**config.mk**
```make
export PLATFORM = asap7
export DESIGN_NAME = mult_seq_ctrl_flat
export DESIGN_NICKNAME = d
export VERILOG_FILES = /design/src/rtl/nn_fixed_pkg.sv /design/src/rtl/mult_seq_ctrl_if.sv /design/src/rtl/sm_sat_acc.sv /design/src/rtl/mult_seq_ctrl.sv /design/src/flat_wrapper.sv
export SDC_FILE = /design/constraint.sdc
export NUM_CORES = 1
export LEC_CHECK = 0
export ABC_AREA = 1
export BUFFER_PORTS_ARGS = -buffer_cell BUFx2_ASAP7_75t_R
export CORE_MARGIN = 2.5
export CORE_UTILIZATION = 40
export CORNER = BC
export CTS_BUF_LIST = BUFx4_ASAP7_75t_R
export CTS_CLUSTER_SIZE = 30
export DETAILED_ROUTE_END_ITERATION = 16
export MAX_ROUTING_LAYER = M5
export PLACE_DENSITY = 0.65
export RECOVER_POWER = 100
export SYNTH_ARGS = -nofsm -noshare
export SYNTH_HDL_FRONTEND = slang
export SYNTH_HIERARCHICAL = 1
export SYNTH_MINIMUM_KEEP_SIZE = 0
export SYNTH_SLANG_ARGS = --single-unit
```
**constraint.sdc**
```tcl
# times in ps, capacitances in fF
create_clock -name clk -period 530 [get_ports clk]
set_input_delay 132.5 -clock clk [delete_from_list [all_inputs] [get_ports clk]]
set_output_delay 132.5 -clock clk [all_outputs]
set_load 0.5 [all_outputs]
```
**src/rtl/nn_fixed_pkg.sv**
```systemverilog
// Shared fixed-point definitions for the bit-serial neuron datapath.
// Q5.10 sign-magnitude operands and two's-complement conversion helpers.
package nn_fixed_pkg;

  localparam int INT_W       = 5;
  localparam int FRAC_W      = 10;
  localparam int DATA_W      = 1 + INT_W + FRAC_W;
  localparam int MULT_CYCLES = 16;

  localparam logic [DATA_W-1:0] SAT_MAX = 16'h7FFF;

  typedef enum logic [1:0] {
    IDLE,
    RUN,
    CAPTURE,
    DONE
  } seq_state_t;

  // Negative zero maps to plain zero.
  function automatic logic signed [DATA_W:0] sm_to_tc(input logic [DATA_W-1:0] sm);
    logic signed [DATA_W:0] mag;
    mag = {2'b00, sm[DATA_W-2:0]};
    return sm[DATA_W-1] ? -mag : mag;
  endfunction

  // Caller guarantees |tc| <= SAT_MAX, so the magnitude fits DATA_W-1 bits.
  function automatic logic [DATA_W-1:0] tc_to_sm(input logic signed [DATA_W+1:0] tc);
    logic [DATA_W-2:0] mag;
    mag = tc[DATA_W+1] ? (DATA_W-1)'(-tc) : (DATA_W-1)'(tc);
    return {tc[DATA_W+1], mag};
  endfunction

endpackage

```
**src/rtl/mult_seq_ctrl_if.sv**
```systemverilog
// Pair stream, Mult drive/return and dot-product stream of the multiplier sequencer.
interface mult_seq_ctrl_if;
  import nn_fixed_pkg::*;

  logic              in_valid;
  logic              in_ready;
  logic [DATA_W-1:0] in_neuron;
  logic [DATA_W-1:0] in_weight;
  logic              in_last;

  logic              mult_reset_n;
  logic              mult_enable;
  logic [DATA_W-1:0] mult_input_neuron;
  logic              mult_weight_bit;
  logic [DATA_W-1:0] mult_out;

  logic              acc_valid;
  logic              acc_ready;
  logic [DATA_W-1:0] acc_out;
  logic              sat_flag;
  logic              busy;

  modport slave (
    input  in_valid, in_neuron, in_weight, in_last, mult_out, acc_ready,
    output in_ready, mult_reset_n, mult_enable, mult_input_neuron, mult_weight_bit,
    output acc_valid, acc_out, sat_flag, busy
  );

  modport master (
    output in_valid, in_neuron, in_weight, in_last, mult_out, acc_ready,
    input  in_ready, mult_reset_n, mult_enable, mult_input_neuron, mult_weight_bit,
    input  acc_valid, acc_out, sat_flag, busy
  );

endinterface

```
**src/rtl/sm_sat_acc.sv**
```systemverilog
// Saturating signed accumulator: sign-magnitude addend in, sign-magnitude sum out.
// Clamps to +/-SAT_MAX and keeps a sticky saturation flag until cleared.
module sm_sat_acc
  import nn_fixed_pkg::*;
(
  input  logic              clk,
  input  logic              reset,
  input  logic              clr,
  input  logic              add_en,
  input  logic [DATA_W-1:0] add_sm,
  output logic [DATA_W-1:0] acc_sm,
  output logic              sat_flag,
  output logic              nonzero
);

  localparam logic signed [DATA_W+1:0] ACC_MAX = {2'b00, SAT_MAX};
  localparam logic signed [DATA_W+1:0] ACC_MIN = -ACC_MAX;

  logic signed [DATA_W+1:0] acc_q;
  logic signed [DATA_W+1:0] sum;
  logic signed [DATA_W+1:0] sum_clamped;
  logic signed [DATA_W:0]   add_tc;
  logic                     clamp;

  always_comb begin
    add_tc      = sm_to_tc(add_sm);
    sum         = acc_q + {add_tc[DATA_W], add_tc};
    sum_clamped = sum;
    clamp       = 1'b0;
    if (sum > ACC_MAX) begin
      sum_clamped = ACC_MAX;
      clamp       = 1'b1;
    end else if (sum < ACC_MIN) begin
      sum_clamped = ACC_MIN;
      clamp       = 1'b1;
    end
  end

  always_ff @(posedge clk) begin
    if (reset || clr) begin
      acc_q    <= '0;
      sat_flag <= 1'b0;
    end else if (add_en) begin
      acc_q <= sum_clamped;
      if (clamp) sat_flag <= 1'b1;
    end
  end

  assign acc_sm  = tc_to_sm(acc_q);
  assign nonzero = (acc_q != '0);

endmodule

```
**src/rtl/mult_seq_ctrl.sv**
```systemverilog
// Serialises (neuron, weight) pairs LSB-first into one bit-serial Mult and accumulates a dot product.
// 18 cycles per pair (2 for zero pairs when MULT_SEQ_ZERO_SKIP_EN is defined); in_ready is the only upstream back-pressure.
module mult_seq_ctrl
  import nn_fixed_pkg::*;
(
  input logic            clk,
  input logic            reset,
  mult_seq_ctrl_if.slave bus
);

  localparam int K_W = $clog2(MULT_CYCLES);

  seq_state_t        state, state_nxt;
  logic [K_W-1:0]    k;
  logic [DATA_W-1:0] neuron_q;
  logic [DATA_W-1:0] weight_q;
  logic              last_q;
  logic              accept;
  logic              acc_add;
  logic              acc_clr;
  logic              acc_nonzero;
  logic [DATA_W-1:0] add_sm;

`ifdef MULT_SEQ_ZERO_SKIP_EN
  logic zero_pair;
  logic skip_q;

  assign zero_pair = (bus.in_neuron[DATA_W-2:0] == '0) || (bus.in_weight[DATA_W-2:0] == '0);

  always_ff @(posedge clk) begin
    if (reset) skip_q <= 1'b0;
    else if (accept) skip_q <= zero_pair;
  end

  // Mult never ran for a skipped pair, so its output is stale.
  assign add_sm = skip_q ? '0 : bus.mult_out;
`else
  localparam logic zero_pair = 1'b0;

  assign add_sm = bus.mult_out;
`endif

  assign accept = bus.in_valid && bus.in_ready;

  always_ff @(posedge clk) begin
    if (reset) begin
      state    <= IDLE;
      k        <= '0;
      neuron_q <= '0;
      weight_q <= '0;
      last_q   <= 1'b0;
    end else begin
      state <= state_nxt;
      if (accept) begin
        neuron_q <= bus.in_neuron;
        weight_q <= bus.in_weight;
        last_q   <= bus.in_last;
        k        <= '0;
      end else if (state == RUN) begin
        k <= k + 1'b1;
      end
    end
  end

  always_comb begin
    state_nxt           = state;
    bus.in_ready        = 1'b0;
    bus.mult_enable     = 1'b0;
    bus.mult_weight_bit = 1'b0;
    bus.acc_valid       = 1'b0;
    acc_add             = 1'b0;
    acc_clr             = 1'b0;
    case (state)
      IDLE: begin
        bus.in_ready = !reset;
        if (bus.in_valid && !reset) state_nxt = zero_pair ? CAPTURE : RUN;
      end
      RUN: begin
        bus.mult_enable     = 1'b1;
        bus.mult_weight_bit = weight_q[k];
        if (k == K_W'(MULT_CYCLES - 1)) state_nxt = CAPTURE;
      end
      CAPTURE: begin
        acc_add   = 1'b1;
        state_nxt = last_q ? DONE : IDLE;
      end
      DONE: begin
        bus.acc_valid = 1'b1;
        if (bus.acc_ready) begin
          acc_clr   = 1'b1;
          state_nxt = IDLE;
        end
      end
      default: state_nxt = IDLE;
    endcase
  end

  sm_sat_acc u_acc (
    .clk      (clk),
    .reset    (reset),
    .clr      (acc_clr),
    .add_en   (acc_add),
    .add_sm   (add_sm),
    .acc_sm   (bus.acc_out),
    .sat_flag (bus.sat_flag),
    .nonzero  (acc_nonzero)
  );

  assign bus.mult_reset_n      = ~reset;
  assign bus.mult_input_neuron = neuron_q;
  assign bus.busy              = (state != IDLE) || acc_nonzero;

endmodule

```
**src/flat_wrapper.sv**
```systemverilog
// flat-port wrapper written by rule: the top's interface ports become plain ports
module mult_seq_ctrl_flat import nn_fixed_pkg::*;
  (clk, reset, bus_in_valid, bus_in_neuron, bus_in_weight, bus_in_last, bus_mult_out, bus_acc_ready, bus_in_ready, bus_mult_reset_n, bus_mult_enable, bus_mult_input_neuron, bus_mult_weight_bit, bus_acc_valid, bus_acc_out, bus_sat_flag, bus_busy);
  mult_seq_ctrl_if bus_i ();
  input logic clk;
  input logic reset;
  input wire logic [$bits(bus_i.in_valid)-1:0] bus_in_valid;
  input wire logic [$bits(bus_i.in_neuron)-1:0] bus_in_neuron;
  input wire logic [$bits(bus_i.in_weight)-1:0] bus_in_weight;
  input wire logic [$bits(bus_i.in_last)-1:0] bus_in_last;
  input wire logic [$bits(bus_i.mult_out)-1:0] bus_mult_out;
  input wire logic [$bits(bus_i.acc_ready)-1:0] bus_acc_ready;
  output wire logic [$bits(bus_i.in_ready)-1:0] bus_in_ready;
  output wire logic [$bits(bus_i.mult_reset_n)-1:0] bus_mult_reset_n;
  output wire logic [$bits(bus_i.mult_enable)-1:0] bus_mult_enable;
  output wire logic [$bits(bus_i.mult_input_neuron)-1:0] bus_mult_input_neuron;
  output wire logic [$bits(bus_i.mult_weight_bit)-1:0] bus_mult_weight_bit;
  output wire logic [$bits(bus_i.acc_valid)-1:0] bus_acc_valid;
  output wire logic [$bits(bus_i.acc_out)-1:0] bus_acc_out;
  output wire logic [$bits(bus_i.sat_flag)-1:0] bus_sat_flag;
  output wire logic [$bits(bus_i.busy)-1:0] bus_busy;
  assign bus_i.in_valid = bus_in_valid;
  assign bus_i.in_neuron = bus_in_neuron;
  assign bus_i.in_weight = bus_in_weight;
  assign bus_i.in_last = bus_in_last;
  assign bus_i.mult_out = bus_mult_out;
  assign bus_i.acc_ready = bus_acc_ready;
  assign bus_in_ready = bus_i.in_ready;
  assign bus_mult_reset_n = bus_i.mult_reset_n;
  assign bus_mult_enable = bus_i.mult_enable;
  assign bus_mult_input_neuron = bus_i.mult_input_neuron;
  assign bus_mult_weight_bit = bus_i.mult_weight_bit;
  assign bus_acc_valid = bus_i.acc_valid;
  assign bus_acc_out = bus_i.acc_out;
  assign bus_sat_flag = bus_i.sat_flag;
  assign bus_busy = bus_i.busy;
  mult_seq_ctrl u_core (.clk(clk), .reset(reset), .bus(bus_i));
endmodule
```
==> flow_metrics.py, run 1 <==
metrics = {
    "outcome": {
        "status": "finished, final reports clean",
    },
    "logic_synthesis": {
        "synth_nets": 713,
        "yosysWarnings": 34,
        "netlist_instances": 658,
        "synth_area_um2": 75.5,
        "ys_types": 32,
        "yosysTopAreaCell": "DFFHQNx1",
        "synth_area_per_cell_um2": 0.115,
        "synth_area_leaders": "DFFHQNx1 (22%), AOI21x1 (11%), NAND2x1 (9.6%)",
        "ys.flop_type": "DFFHQNx1",
        "yosysMostFrequentCell": "INVx1",
        "synth_common_cells": "INVx1 (118), NAND2x1 (83), NOR2x1 (74), AOI21x1 (68), DFFHQNx1 (56)",
        "synthArstFlopShare": 0,
        "ys_seq_area_frac": 0.216,
        "yosys_register_bits": 56,
        "synth_top_area_share": 0.216,
    },
    "timing": {
        "maxSlewViolCount": 0,
        "fin_ws_ps": 65.9,
        "period_share": 0.876,
        "setup_violations": 0,
        "clock.fmax_ghz": 2.15,
        "finalHoldWorstSlack_ps": 37.4,
        "period_needed_ps": 464,
        "tightest_slew_ps": 195,
        "relSlewSlack": 0.390,
        "fin_tns_setup_ps": 0,
        "hold_viol_final": 0,
        "rsz0062_at_grt": "no",
        "fin_skew_ps": 2.73,
    },
    "critical_path": {
        "cpPeakStageDelay_ps": 46,
        "path_max_fanout": 13,
        "cp_data_required_time_ps": 562,
        "crit_buf_inv": 3,
        "crit_family": "compound AO/OA/AOI/OAI gates",
        "cp_common_cell": "NAND2x1",
        "crit_path_end_kind": "flip-flop",
        "worstPathCellList": "BUFx2, OAI21x1, AO21x1, OA21x2, FAx1, INVx1, FAx1, INVx1, NOR3x1, OAI21x1, OAI21x1, NAND2x1, NAND2x1, NAND2x1, NAND2x1, XOR2x2, NOR2x1, OAI21x1, AOI21x1, NAND2x1, AOI21x1",
        "cp.arrival_ps": 496,
        "startpoint_type": "primary input",
        "slowest_stage": "AOI21x1",
        "crit_type": "in -> reg",
    },
    "placement": {
        "globalplace.congestion": 0.593,
        "hpwl_mm": 1.41,
        "placed_cell_area_um2": 82.8,
        "dp.cells": 824,
        "place_ws_ps": 24.6,
        "port_buffers": 91,
    },
    "clock_network": {
        "cts_made_buffers": 5,
        "max-clock-path-buffers": 2,
        "cts_root_buf": "BUFx4",
        "h-tree-depth": 2,
        "hold_buffers": 0,
        "cts_setup_buffers": 0,
        "cts_tree": "done",
        "clock_sinks": 56,
        "path_clk_slew_ps": 22,
        "insertion_delay_ps": 45,
        "cts_resized": 0,
    },
    "floorplan": {
        "die_h_um": 18.7,
        "boundaryPins": 92,
        "dieArea_um2": 351,
        "rows": 50,
        "initial_core_util": 0.409,
        "core_area_um2": 184,
        "fp.dieW_um": 18.7,
    },
    "route": {
        "wl_per_cell_um": 1.96,
        "wirelength_mm": 1.63,
        "drt_iter0_markers": 83,
        "vias_per_cell": 6.44,
        "ant_nets": 0,
        "drc_errors": 0,
        "drt_pass1_iterations": 4,
        "dr_total_vias": 5350,
    },
    "global_routing": {
        "overflow": 0,
        "gr-usage-m4": 0.0254,
        "grt_use_m2": 0.111,
        "grt_pass1_vias": 5298,
        "grt_pass1_wl_mm": 2.57,
        "track_usage": 0.0729,
        "grt-busiest-layer": "M3",
        "grt_max_degree": 38,
        "grtUsagem3": 0.116,
    },
    "flow_run": {
        "drv_cap": 0,
    },
    "finish": {
        "fin_area_um2": 83.2,
        "nNetsFinal": 786,
        "synthToLayoutAreaGrowth_pct": 10.3,
        "fin_cells": 831,
        "drive_gt1_frac": 0.290,
        "fin_util": 0.451,
        "n_antenna_cell": 0,
    },
    "power": {
        "p_leak_nw": 51.4,
        "pwr_density_cell_nw_per_um2": 6880,
        "p_total_uw": 573,
        "ir_drop_mv": 1.82,
    },
    "min_path": {
        "hold_class": "reg -> reg",
    },
}
==> power breakdown <==
part	switching (mW)	internal, mW
Clock	0.0505	0.0248
Combinational	0.164	0.124
Sequential	0.0220	0.188
==> kinds of logic after synthesis <==
| kind of cell | count (synthesis) | synth area share |
|---|---|---|
| AND/OR/NAND/NOR | 222 | 0.299 |
| buffers and inverters | 150 | 0.104 |
| AO/OA/AOI/OAI | 193 | 0.301 |
| XOR/XNOR | 34 | 0.0723 |
| adder cells (fa/ha/maj) | 3 | 0.00715 |
| flip-flops | 56 | 0.216 |
==> registers in the layout, indices dropped and copies added (netlist names) <==
name	flops
u_core/bus.mult_input_neuron	16
u_core/k	4
u_core/last_q	1
u_core/state	2
u_core/u_acc/acc_q	16
u_core/u_acc/sat_flag	1
u_core/weight_q	16
==> cells in the final DEF, fill, tap and decap left out, types with 2 or more instances in the layout <==
cell,Yosys,final
NOR2x1,74,76
XNOR2x2,4,4
INVx1,118,119
AO22x2,26,26
DFFHQNx1,56,56
BUFx3,3,2
BUFx4,0,5
OA21x2,19,19
INVx2,5,5
NAND3x1,21,21
AO22x1,7,7
OAI21x1,54,54
AOI21x1,68,68
BUFx2,18,91
NAND2x2,6,6
AO21x1,16,16
AND3x1,6,6
AND3x4,2,2
AND2x2,12,13
OA211x2,2,2
NOR2x2,5,3
XOR2x2,30,30
NAND2x1,83,83
FAx1,2,2
NOR3x1,8,8
==> final timing paths <==
path                                             from                     to  slack [ps]  depth (start not counted)
worst max-delay path                 bus_mult_out[15]  u_core/u_acc/acc_q[1]          66                         21
worst min-delay path            u_core/u_acc/sat_flag  u_core/u_acc/sat_flag          37                          1
worst max register to register  u_core/u_acc/acc_q[0]  u_core/u_acc/acc_q[1]         138                         19
worst min register to register  u_core/u_acc/sat_flag  u_core/u_acc/sat_flag          37                          1
==> worst register-to-register path: stages (launching register included) <==
cell and delay [ps]:
DFFHQNx1 48, INVx1 20, NAND2x1 16, FAx1 15, INVx1 20, FAx1 24, INVx1 20, NOR3x1 17
OAI21x1 19, OAI21x1 11, NAND2x1 16, NAND2x1 12, NAND2x1 13, NAND2x1 10, XOR2x2 21, NOR2x1 14
OAI21x1 12, AOI21x1 46, NAND2x1 18, AOI21x1 12
==> layout make-up <==
type                       instances  area (um2)
fill                             984         101
multi-input combinational        452        51.1
sequential                        56        16.3
timing repair buffer              93        6.81
inverter                         123        5.44
tap                              100        2.92
clock buffer                       5       0.510
clock inverter                     2       0.146
==> metal layers <==
layer,up-vias,share of wire,wire (um)
M5,0,0.061,99
M3,211,0.48,785
M2,2828,0.37,599
M7,-,0,0
M6,0,0,0
M1,2237,-,-
M4,74,0.090,147
(Power assumes the default switching activity.)
==> run 2: changes to the inputs <==
--- a/config.mk
+++ b/config.mk
@@ -8,13 +8,13 @@
 export ABC_AREA = 1
 export BUFFER_PORTS_ARGS = -buffer_cell BUFx2_ASAP7_75t_R
 export CORE_MARGIN = 2.5
-export CORE_UTILIZATION = 40
+export CORE_UTILIZATION = 59
 export CORNER = BC
 export CTS_BUF_LIST = BUFx4_ASAP7_75t_R
 export CTS_CLUSTER_SIZE = 30
 export DETAILED_ROUTE_END_ITERATION = 16
 export MAX_ROUTING_LAYER = M5
-export PLACE_DENSITY = 0.65
+export PLACE_DENSITY = 0.88
 export RECOVER_POWER = 100
 export SYNTH_ARGS = -nofsm -noshare
 export SYNTH_HDL_FRONTEND = slang
==> flow_metrics.py, run 2 (same netlist as run 1, synthesis figures left out) <==
metrics = {
    "outcome": {
        "status": "finished, final reports clean",
    },
    "finish": {
        "drive_gt1_frac": 0.288,
        "fin_area_um2": 82.7,
        "nNetsFinal": 786,
        "n_antenna_cell": 0,
        "synthToLayoutAreaGrowth_pct": 9.66,
        "layout_commonest_cell": "INVx1",
        "final_cell_mix": "INVx1 (120), BUFx2 (91), NAND2x1 (83), NOR2x1 (76), AOI21x1 (68)",
    },
    "clock_network": {
        "cts_made_buffers": 5,
        "hold_buffers": 0,
        "cts_resized": 0,
        "cts_root_buf": "BUFx4",
        "insertion_delay_ps": 44,
        "h-tree-depth": 2,
        "clock_sinks": 56,
        "cts_setup_buffers": 0,
        "max-clock-path-buffers": 2,
        "path_clk_slew_ps": 23,
        "cts_tree": "done",
    },
    "route": {
        "dr_total_vias": 5394,
        "m2_length_um": 528,
        "drc_errors": 0,
        "vias_per_cell": 6.63,
        "dr_wl_m4_um": 132,
        "drt_iter0_markers": 59,
        "wirelength_mm": 1.54,
        "wl_per_cell_um": 1.90,
        "ant_nets": 0,
        "drt_pass1_iterations": 4,
        "top_layer": "M5",
        "dr_wl_m3_um": 769,
    },
    "floorplan": {
        "dieArea_um2": 266,
        "core_area_um2": 124,
        "boundaryPins": 92,
        "initial_core_util": 0.607,
        "die_h_um": 16.3,
        "fp.dieW_um": 16.3,
        "rows": 41,
    },
    "placement": {
        "placed_cell_area_um2": 82.2,
        "hpwl_mm": 1.33,
        "port_buffers": 91,
        "place_ws_ps": 18.1,
        "globalplace.congestion": 0.634,
    },
    "timing": {
        "fin_ws_ps": 41.5,
        "fin_skew_ps": 2.61,
        "maxSlewViolCount": 0,
        "clock.fmax_ghz": 2.05,
        "rsz0062_at_grt": "no",
        "period_share": 0.922,
        "hold_viol_final": 0,
        "tightest_slew_ps": 196,
        "setup_violations": 0,
        "period_needed_ps": 488,
        "fin_tns_setup_ps": 0,
        "relSlewSlack": 0.389,
    },
    "critical_path": {
        "crit_path_end_kind": "flip-flop",
        "cp_data_required_time_ps": 563,
        "cpPeakStageDelay_ps": 47,
        "crit_type": "in -> reg",
        "path_max_fanout": 13,
        "startpoint_type": "primary input",
        "slowest_stage": "AOI21x1",
        "cp.arrival_ps": 521,
        "worstPathCellList": "BUFx2, BUFx3, INVx1, AOI21x1, INVx1, NAND2x1, OAI21x1, AOI21x1, NOR2x1, NAND2x1, NOR2x1, NAND2x1, INVx1, OAI21x1, AOI21x1, NAND2x1, OAI21x1, AOI21x1, NAND2x1, AOI21x1",
    },
    "global_routing": {
        "grt_pass1_vias": 5235,
        "grt_pass1_wl_mm": 2.46,
        "overflow": 0,
        "grt_max_degree": 38,
        "track_usage": 0.0904,
    },
    "power": {
        "switching_share": 0.414,
        "pwr_density_cell_nw_per_um2": 6970,
        "clkPwrFrac": 0.136,
        "ir_drop_mv": 3.62,
        "switching_power_uw": 239,
        "p_leak_nw": 51.4,
        "intPower_uw": 338,
        "p_seq_frac": 0.364,
        "comb_power_share": 0.500,
    },
    "flow_run": {
        "drv_cap": 0,
    },
    "min_path": {
        "hold_class": "reg -> reg",
    },
}
## run 2: cell types whose count changed in the layout (fill, tap and decap cells not counted), sizes merged
cell | before | now
INV | 125 | 126
## run 2: power by group through the flow
| stage | logic [mW] | clock network [mW] | registers [mW] |
|---|---|---|---|
| 2_1_floorplan | 0.252 | 0 | 0.207 |
| 3_3_place_gp | 0.285 | 0 | 0.217 |
| 3_5_place_dp | 0.289 | 0 | 0.217 |
| 4_1_cts | 0.290 | 0.0784 | 0.210 |
| 5_1_grt | 0.302 | 0.0824 | 0.211 |
| 6_report | 0.288 | 0.0782 | 0.210 |
## run 2: cell type report
| cell class | instances | area, um2 |
|---|---|---|
| Tap cell | 82 | 2.39 |
| Sequential cell | 56 | 16.3 |
| Clock inverter | 3 | 0.219 |
| Inverter | 123 | 5.42 |
| Clock buffer | 5 | 0.510 |
| Fill cell | 666 | 41.6 |
| Multi-Input combinational cell | 452 | 51.1 |
| Timing Repair Buffer | 93 | 6.81 |
## run 2: metal layers
metal	GRT usage	vias up
M1	-	2237
M2	0.135	2835
M3	0.148	241
M4	0.0244	81
M5	0.0288	0
M6	-	0
M7	-	-
## run 2: critical path, delay by kind of cell
family	cells	cell delay, ps
AO/OA/AOI/OAI	8	155
AND/OR/NAND/NOR	7	118
buffers and inverters	5	104
## run 2: path summary, 6_finish.rpt
check,startpoint,to,slack (ps),cells after the start
setup / recovery,bus_mult_out[15],u_core/u_acc/acc_q[2],42,20
hold reg to reg,u_core/u_acc/sat_flag,u_core/u_acc/sat_flag,39,1
setup reg to reg,u_core/u_acc/acc_q[0],u_core/u_acc/acc_q[8],134,19
hold / removal,u_core/u_acc/sat_flag,u_core/u_acc/sat_flag,39,1
## run 2: through the flow
step                hold WS [ps]  power [mW]   util  instances
global route                40.5       0.596  0.665        814
CTS                         38.5       0.579  0.667        814
finish                      38.5       0.576  0.665        814
global placement            36.7       0.501  0.661        806
floorplan                   35.4       0.459      -        658
detailed placement          37.4       0.506  0.661        806
